--- src/rtl/bus_pkg.sv ---
//------------------------------------------------------------------------------
// Module : bus_pkg
// Brief  : Shared bus widths, slave register map and address-region decoder.
// Rev    : 1.0
//------------------------------------------------------------------------------
`default_nettype none

package bus_pkg;

    localparam int BUS_DATA_W = 32;
    localparam int BUS_ADDR_W = 8;

    localparam logic [5:0] RAM_LAST   = 6'h1F;
    localparam logic [5:0] CTRL_ADDR  = 6'h20;
    localparam logic [5:0] WRCNT_ADDR = 6'h21;
    localparam logic [5:0] RDCNT_ADDR = 6'h22;
    localparam logic [5:0] LADDR_ADDR = 6'h23;

    localparam int WP_BIT  = 0;
    localparam int CLR_BIT = 1;

    typedef enum logic [2:0] {
        REG_RAM   = 3'd0,
        REG_CTRL  = 3'd1,
        REG_WRCNT = 3'd2,
        REG_RDCNT = 3'd3,
        REG_LADDR = 3'd4,
        REG_RSVD  = 3'd5
    } region_e;

    function automatic region_e decode_region(input logic [5:0] addr);
        region_e r;
        if (addr <= RAM_LAST)          r = REG_RAM;
        else if (addr == CTRL_ADDR)    r = REG_CTRL;
        else if (addr == WRCNT_ADDR)   r = REG_WRCNT;
        else if (addr == RDCNT_ADDR)   r = REG_RDCNT;
        else if (addr == LADDR_ADDR)   r = REG_LADDR;
        else                           r = REG_RSVD;
        return r;
    endfunction

endpackage

`default_nettype wire

--- src/rtl/sat_counter.sv ---
//------------------------------------------------------------------------------
// Module : sat_counter
// Brief  : Saturating up-counter; clear has priority over increment.
// Rev    : 1.0
//------------------------------------------------------------------------------
`default_nettype none

module sat_counter #(
    parameter int WIDTH = 32
) (
    input  logic             clk,
    input  logic             reset_n,
    input  logic             inc_i,
    input  logic             clr_i,
    output logic [WIDTH-1:0] count_o
);

    logic [WIDTH-1:0] cnt_q;

    always_ff @(posedge clk or negedge reset_n) begin
        if (!reset_n) begin
            cnt_q <= '0;
        end else if (clr_i) begin
            cnt_q <= '0;
        end else if (inc_i && (cnt_q != {WIDTH{1'b1}})) begin
            cnt_q <= cnt_q + 1'b1;
        end
    end

    assign count_o = cnt_q;

endmodule

`default_nettype wire

--- src/rtl/bus_mem_slave.sv ---
//------------------------------------------------------------------------------
// Module : bus_mem_slave
// Brief  : Bus slave with 32x32 RAM, control/status registers and registered read data.
// Rev    : 1.0
//------------------------------------------------------------------------------
`default_nettype none

module bus_mem_slave
    import bus_pkg::*;
#(
    parameter int DATA_W = BUS_DATA_W,
    parameter int ADDR_W = BUS_ADDR_W,
    parameter int DEPTH  = 32
) (
    input  logic              clk,
    input  logic              reset_n,
    input  logic              S_sel,
    input  logic              S_wr,
    input  logic [ADDR_W-1:0] S_address,
    input  logic [DATA_W-1:0] S_din,
    output logic [DATA_W-1:0] S_dout
);

    localparam int IDX_W = $clog2(DEPTH);

    logic [DATA_W-1:0] ram_q [DEPTH];
    logic              wp_q;
    logic [ADDR_W-1:0] laddr_q;
    logic [DATA_W-1:0] dout_q;
    logic [DATA_W-1:0] dout_d;

    logic [DATA_W-1:0] w_wr_cnt;
    logic [DATA_W-1:0] w_rd_cnt;
    region_e           w_region;
    logic [IDX_W-1:0]  w_idx;
    logic              w_wr_acc;
    logic              w_rd_acc;
    logic              w_ram_wr;
    logic              w_ctrl_wr;
    logic              w_cnt_clr;
    logic              w_ram_rd;

    assign w_region  = decode_region(S_address[5:0]);
    assign w_idx     = S_address[IDX_W-1:0];
    // sel gates every other input so X on an unselected bus never propagates
    assign w_wr_acc  = S_sel && S_wr;
    assign w_rd_acc  = S_sel && !S_wr;
    assign w_ram_wr  = w_wr_acc && (w_region == REG_RAM) && !wp_q;
    assign w_ctrl_wr = w_wr_acc && (w_region == REG_CTRL);
    assign w_cnt_clr = w_ctrl_wr && S_din[CLR_BIT];
    assign w_ram_rd  = w_rd_acc && (w_region == REG_RAM);

    sat_counter #(.WIDTH(DATA_W)) u_wr_cnt (
        .clk     (clk),
        .reset_n (reset_n),
        .inc_i   (w_ram_wr),
        .clr_i   (w_cnt_clr),
        .count_o (w_wr_cnt)
    );

    sat_counter #(.WIDTH(DATA_W)) u_rd_cnt (
        .clk     (clk),
        .reset_n (reset_n),
        .inc_i   (w_ram_rd),
        .clr_i   (w_cnt_clr),
        .count_o (w_rd_cnt)
    );

    always_comb begin
        dout_d = '0;
        if (w_rd_acc) begin
            case (w_region)
                REG_RAM:   dout_d = ram_q[w_idx];
                REG_CTRL:  dout_d = {{(DATA_W-1){1'b0}}, wp_q};
                REG_WRCNT: dout_d = w_wr_cnt;
                REG_RDCNT: dout_d = w_rd_cnt;
                REG_LADDR: dout_d = {{(DATA_W-ADDR_W){1'b0}}, laddr_q};
                default:   dout_d = '0;
            endcase
        end
    end

    always_ff @(posedge clk or negedge reset_n) begin
        if (!reset_n) begin
            for (int i = 0; i < DEPTH; i++) begin
                ram_q[i] <= '0;
            end
        end else if (w_ram_wr) begin
            ram_q[w_idx] <= S_din;
        end
    end

    always_ff @(posedge clk or negedge reset_n) begin
        if (!reset_n) begin
            wp_q    <= 1'b0;
            laddr_q <= '0;
            dout_q  <= '0;
        end else begin
            dout_q <= dout_d;
            if (w_ctrl_wr) begin
                wp_q <= S_din[WP_BIT];
            end
            if (w_ram_wr) begin
                laddr_q <= S_address;
            end
        end
    end

    assign S_dout = dout_q;

endmodule

`default_nettype wire
--- config.mk ---
export PLATFORM = asap7
export DESIGN_NAME = bus_mem_slave
export DESIGN_NICKNAME = d
export VERILOG_FILES = /design/src/rtl/bus_pkg.sv /design/src/rtl/sat_counter.sv /design/src/rtl/bus_mem_slave.sv
export SDC_FILE = /design/constraint.sdc
export NUM_CORES = 2
export LEC_CHECK = 0
export BUFFER_PORTS_ARGS = -buffer_cell BUFx2_ASAP7_75t_R
export CAP_MARGIN = 10
export CORE_ASPECT_RATIO = 1.25
export CORE_MARGIN = 0.75
export CORE_UTILIZATION = 30
export CORNER = BC
export CTS_CLUSTER_SIZE = 25
export DETAILED_ROUTE_END_ITERATION = 10
export PLACE_DENSITY_LB_ADDON = 0.15
export SYNTH_ARGS = -nofsm -noshare
export SYNTH_HDL_FRONTEND = slang
export SYNTH_HIERARCHICAL = 1
export SYNTH_MINIMUM_KEEP_SIZE = 0
export SYNTH_SLANG_ARGS = --single-unit
--- constraint.sdc ---
# times in ps, capacitances in fF
create_clock -name clk -period 360 [get_ports clk]
set_input_delay 18 -clock clk [delete_from_list [all_inputs] [get_ports clk]]
set_output_delay 18 -clock clk [all_outputs]
set_load 1 [all_outputs]
* Word-level counts from Yosys, hierarchy flattened
Index checks and enable logic that the tools add are counted.
** Word-level totals
- Bits in registers :: 1129
- Input port bits :: 44
- Output and inout bits :: 32
** Cells by class
- Bitwise gates (word level) :: 1
- Mux-type cells :: 17
- Reduce and logical (&&, ||, !) cells :: 15
- Add/sub/neg operators :: 2
- Eq/ne operators :: 10
- $lt $le $gt $ge :: 3
** Operators with widths (count)
- bitwise mux 1024 bit :: 1
- 2-to-1 mux 32 bit :: 8
- binary-select mux 32 bit (select 5 bit) :: 1
- demux 32 bit (select 5 bit) :: 1
- one-hot mux 32 bit (5 select lines) :: 1
- adder 32 x 1 -> 32 bit (second input constant) :: 2
- inequality test 32 bit (second input constant) :: 2
- equality test 6 bit (second input constant) :: 4
- 2-to-1 mux 3 bit :: 4
- logical AND 1 bit :: 10
- equality test 3 x 2 -> 1 bit (second input constant) :: 2
- >= comparator 6 bit (second input constant) :: 1
- <= comparator 6 x 5 -> 1 bit (second input constant) :: 1
- < comparator 6 x 1 -> 1 bit (second input constant) :: 1
- NOT 5 -> 6 bit :: 1
- nonzero test 2 bit :: 2
- equality test 3 x 1 -> 1 bit (second input constant) :: 1
- equality test 3 bit (second input constant) :: 1
- logical NOT 3 bit :: 1
- logical NOT 1 bit :: 2
- 2-to-1 mux 1 bit :: 1

* Longest topological paths before layout
- Depth after elaboration :: 12
- Depth in mapped cells :: 12

* By module
Netlist, hierarchy kept.
** By module, submodules not included
- bus_mem_slave :: times used 1, cells each 5500, area each 789.667 um2, sequential area each 403.720 um2
- sat_counter :: times used 2, cells each 218, area each 29.816 um2, sequential area each 12.131 um2

* Least setup slack after synthesis
Ideal clock, no wire load.
- Path kind :: in2reg
- Start point :: input port S_address[2]
- End point :: register u_rd_cnt.cnt_q[22] (netlist: u_rd_cnt/count_o[22])
- Stages :: 11
- Path slack :: 60.3 ps
- Setup time :: 15.6 ps
- Arrival :: 284.1 ps
- Path buffers :: 3
- Cells stage by stage :: BUFx3 BUFx2 OR3x1 NOR2x1 AND2x2 BUFx2 AND5x1 INVx1 AND4x1 OR4x1 AOI221x1
** Between the ends
- Word-level cells in the longest chain between the ends :: 10
** RTL lines
- from (decl) :: line bus_mem_slave.sv:19 : input logic [ADDR_W-1:0] S_address,
- equality test 6 bit :: line bus_pkg.sv:37 : else if (addr == LADDR_ADDR) r = REG_LADDR;
- 2-to-1 mux 1 bit :: line bus_pkg.sv:37
- 2-to-1 mux 3 bit :: line bus_pkg.sv:36 : else if (addr == RDCNT_ADDR) r = REG_RDCNT;
- 2-to-1 mux 3 bit :: line bus_pkg.sv:35 : else if (addr == WRCNT_ADDR) r = REG_WRCNT;
- 2-to-1 mux 3 bit :: line bus_pkg.sv:34 : else if (addr == CTRL_ADDR) r = REG_CTRL;
- 2-to-1 mux 3 bit * :: line bus_pkg.sv:33 : if (addr <= RAM_LAST) r = REG_RAM;
- equality test 3 x 1 -> 1 bit * :: line bus_mem_slave.sv:49 : assign w_ctrl_wr = w_wr_acc && (w_region == REG_CTRL);
- logical AND 1 bit * :: line bus_mem_slave.sv:49
- logical AND 1 bit * :: line bus_mem_slave.sv:50 : assign w_cnt_clr = w_ctrl_wr && S_din[CLR_BIT];
- via w_cnt_clr :: line bus_mem_slave.sv:40 : logic w_cnt_clr;
- 2-to-1 mux 32 bit or nonzero test 2 bit (tied branches)
- to (signal assigned) :: line sat_counter.sv:26 : cnt_q <= cnt_q + 1'b1;
- to (decl) :: line sat_counter.sv:18 : logic [WIDTH-1:0] cnt_q;
The timed path passes the listed nets; every way through them passes the cells marked *.
A chain may end at the register's enable or synchronous reset.

* Final worst setup path
- Start point :: register wp_q
- End point :: register ram_q[44] (netlist bit)
** Between the ends
- Word-level cells in the longest chain between the ends :: 2
** RTL lines
- from (decl) :: line bus_mem_slave.sv:27 : logic wp_q;
- from (signal assigned) :: line bus_mem_slave.sv:101 : wp_q <= S_din[WP_BIT];
- logical NOT 1 bit :: line bus_mem_slave.sv:48 : assign w_ram_wr = w_wr_acc && (w_region == REG_RAM) && !wp_q;
- logical AND 1 bit :: line bus_mem_slave.sv:48
- to (signal, indexed assignment) :: line bus_mem_slave.sv:89 : ram_q[w_idx] <= S_din;
- to (decl) :: line bus_mem_slave.sv:26 : logic [DATA_W-1:0] ram_q [DEPTH];
No other way between the ends.

==> flow_summary.yaml <==
status:
  outcome: "finished clean"
clocking:
  cts_setup_buffers: 0
  clk_path_buf_depth: 3
  path_clk_slew_ps: 15
  cts_buffers: 60
  cts_resized: 0
  clock-sinks: 1129
  clk-insertion-delay-late_ps: 86
  cts_hold_buf: 184
  cts_htree_levels: 2
  cts_root_buf: "BUFx16f"
  cts_tree: "built"
timing:
  hold_viol: 0
  worst_pin_slew_ps: 298.4
  min_period_ps: 308.2
  final-max-slew-violation-count: 0
  finClkSkew_ps: 10.05
  setup_viol: 0
  slew_headroom_pct: 6.743
  fmax_mhz: 3245
  fin_crit_sh_pct: 85.61
  tns_ps: 0
  rsz0062_at_grt: "false"
place:
  io_buffers: 75
  place_congestion: 0.5651
  hpwlAfterDp_mm: 16.72
  placed_area_sq_um: 898.6
power:
  ir_drop_mv: 7.485
  p_leak_uw: 0.5541
  p_per_area_nw_per_um2: 9964
global_routing:
  grt_use_total_pct: 10.15
  grt-ovfl-total: 0
  grt_pass1_vias: 50950
  grt_pass1_wl_mm: 36.35
  grt_start_max_net_pins: 93
setup_path:
  critPathMaxStageDelay_ps: 49
  r2r_end: "ram_q[44]"
  critPathSlowestCell: "AND4x2"
  crit_path_start: "wp_q"
  crit_chain: "INVx1 > OR3x1 > INVx4 > AND3x1 > AND4x2 > BUFx24 > NOR2x1 > AO21x1"
  rr_startpoint: "wp_q"
  cp.required_ps: 432
  ff2ff_path_depth: 8
  cp-end-kind: "register"
  worst-path-max-fanout: 44
  critPathBufInv: 3
  start_kind: "register"
  critical_path.top_delay_family: "simple AND/OR/NAND/NOR gates"
  cp_data_arrival_time_ps: 380
  worstSetupPathType: "register to register"
  r2r_slack_ps: 52
yosys:
  ys_async_sr_fraction_pct: 100.0
  synth_compound_area_share_pct: 20.32
  synth_fa_ha_area_share_pct: 0
  ys.warnings.count: 34
  synth_comb_area_leader: "simple AND/OR/NAND/NOR gates"
  syn_avg_cell_area_sq_um: 0.1431
  yosys_register_bits: 1129
  synthFlopType: "DFFASRHQNx1"
  synth-simple-area-share_pct: 20.59
  synth_xor_area_share_pct: 0.07554
  syn_area_sq_um: 849.3
  ys_types: 41
  synthCells: 5936
  yosysSeqAreaShare_pct: 50.39
flow_run:
  maxCapViolations: 0
detailed_routing:
  drtAntennaViolNets: 0
  m3_length_mm: 13.34
  drt-total-wl_mm: 26.17
  route.m4.wl_mm: 2.088
  drc: 0
  detail_route.iter0.violations: 1566
  wl_per_cell_um: 3.413
  firstDrtPassIters: 4
  routed_via_density: 7.912
  via_count: 60660
  m2_length_mm: 10.31
floorplanning:
  row_count: 220
  dieArea_sq_um: 2994
  start_util_pct: 30.05
  ios: 76
  core-area_sq_um: 2826
  die_w_um: 49.09
  fp.dieH_um: 60.99
cells_and_area:
  area_growth_pct: 11.30
  drive_gt1_share_pct: 17.58
  nets: 7112
  nFillCells: 13420
  insertedDiodeCount: 0
  final_area_sq_um: 945.3
hold_path:
  min_path_cells: 6
  hold_class: "primary input to register"
  holdCritStartpoint: "S_din[26]"
  hold_end: "ram_q[250]"
-- kinds of logic (layout without fill, tap and decap cells) --
family,after synthesis,after routing
simple gates,1950,1950
compound gates,1715,1715
buf+inv,1135,1189
flops,1129,1129
xor+xnor,4,4
other cells,3,1129
-- flip-flops by register name, indices dropped and copies added, names as in the netlist --
register          count
laddr_q               8
u_wr_cnt/count_o     32
wp_q                  1
S_dout               32
ram_q              1024
u_rd_cnt/count_o     32
-- metrics by stage --
stage	total power [uW]	setup WS [ps]	hold WS, ps	util (%)	instances
finish	9419	51.80	18.74	33.45	7667
global route	9653	45.74	9.947	33.45	7667
global placement	5076	27.01	25.65	31.80	7373
CTS	9479	62.78	0.7344	33.45	7667
detailed placement	5076	26.76	25.86	31.80	7373
floorplan	4820	60.28	1.097	-	7062
-- worst register-to-register path: cells and delay by family (launching register included) --
kind / cells / stage delay [ps]
flops: 1 / 45
compound gates: 1 / 18
simple gates: 4 / 171
buf+inv: 3 / 65
-- placed cells by master (no fill, tap or decap), drive strengths merged, types with 28 or more instances in the layout --
cell type  count
OR3           36
DFFASRHQN   1129
BUF          567
NAND2        539
AO32          66
TIEHI       1129
OR2           28
OA211        486
NOR2        1051
INV          620
AO21        1070
OR4          184
AND3          47
-- synthesized netlist by cell type (2+ instances only) --
cell type | number | area share (%)
OR3x2 | 2 | 0.024
OR2x2 | 28 | 0.29
AOI221x1 | 18 | 0.43
AND5x1 | 3 | 0.041
XNOR2x2 | 4 | 0.076
AO32x1 | 66 | 0.91
AND2x2 | 21 | 0.22
AO21x2 | 48 | 0.58
BUFx6f | 59 | 1.0
AO22x1 | 2 | 0.031
OR4x1 | 184 | 2.2
AOI21x1 | 8 | 0.11
INVx1 | 603 | 3.1
OAI21x1 | 14 | 0.19
NOR3x1 | 6 | 0.11
OA21x2 | 21 | 0.25
AO33x2 | 10 | 0.17
NOR2x1 | 1051 | 11
BUFx4f | 33 | 0.45
AND3x4 | 2 | 0.048
OR3x1 | 34 | 0.35
OA221x2 | 2 | 0.055
AO222x2 | 8 | 0.16
AND4x1 | 17 | 0.20
AO21x1 | 1022 | 11
BUFx12f | 8 | 0.25
AOI211x1 | 6 | 0.12
NAND2x1 | 538 | 5.5
OA31x2 | 2 | 0.052
TIEHIx1 | 3 | 0.015
BUFx3 | 44 | 0.45
BUFx2 | 385 | 3.3
OR5x1 | 17 | 0.23
INVx2 | 2 | 0.014
DFFASRHQNx1 | 1129 | 50
OA211x2 | 486 | 6.7
AO31x2 | 2 | 0.055
AND3x1 | 45 | 0.46
-- report_power, final --
part           leakage, uW  switching (uW)  internal [uW]
Clock               0.0329            1780           2610
Combinational        0.376             599            279
Sequential           0.145            69.7           4070
Total                0.554            2450           6970
-- area by class of cell --
class,instances,area [sq um],share of cell area [%]
flip-flops and latches,1129,428.0,45.28
multi-input cells,3669,348.6,36.88
tie cells,1129,49.38,5.224
repair buffers,473,43.46,4.598
clock buffers,94,31.29,3.310
inverters,606,26.58,2.812
well taps,551,16.07,1.700
clock inverters,16,1.910,0.2021
-- how the worst max path moves through the flow --
| stage | to | cells past startpoint |
|---|---|---|
| final | ram_q[44] | 8 |
| after global routing | ram_q[47] | 8 |
| after global placement | u_rd_cnt/count_o[26] | 8 |
| after floorplan | u_rd_cnt/count_o[22] | 11 |
| after detailed placement | ram_q[711] | 8 |
| after CTS | ram_q[954] | 8 |
-- metal layers --
metal / share of wire, % / up-vias / global-route usage [%]
M1: - / 20840 / -
M2: 39 / 36600 / 23.95
M3: 51 / 3006 / 21.81
M4: 8.0 / 208 / 2.293
M5: 1.6 / 2 / 1.241
M6: 0.011 / 0 / 0
M7: 0 / - / 0
Power figures use the tool's default switching activity.
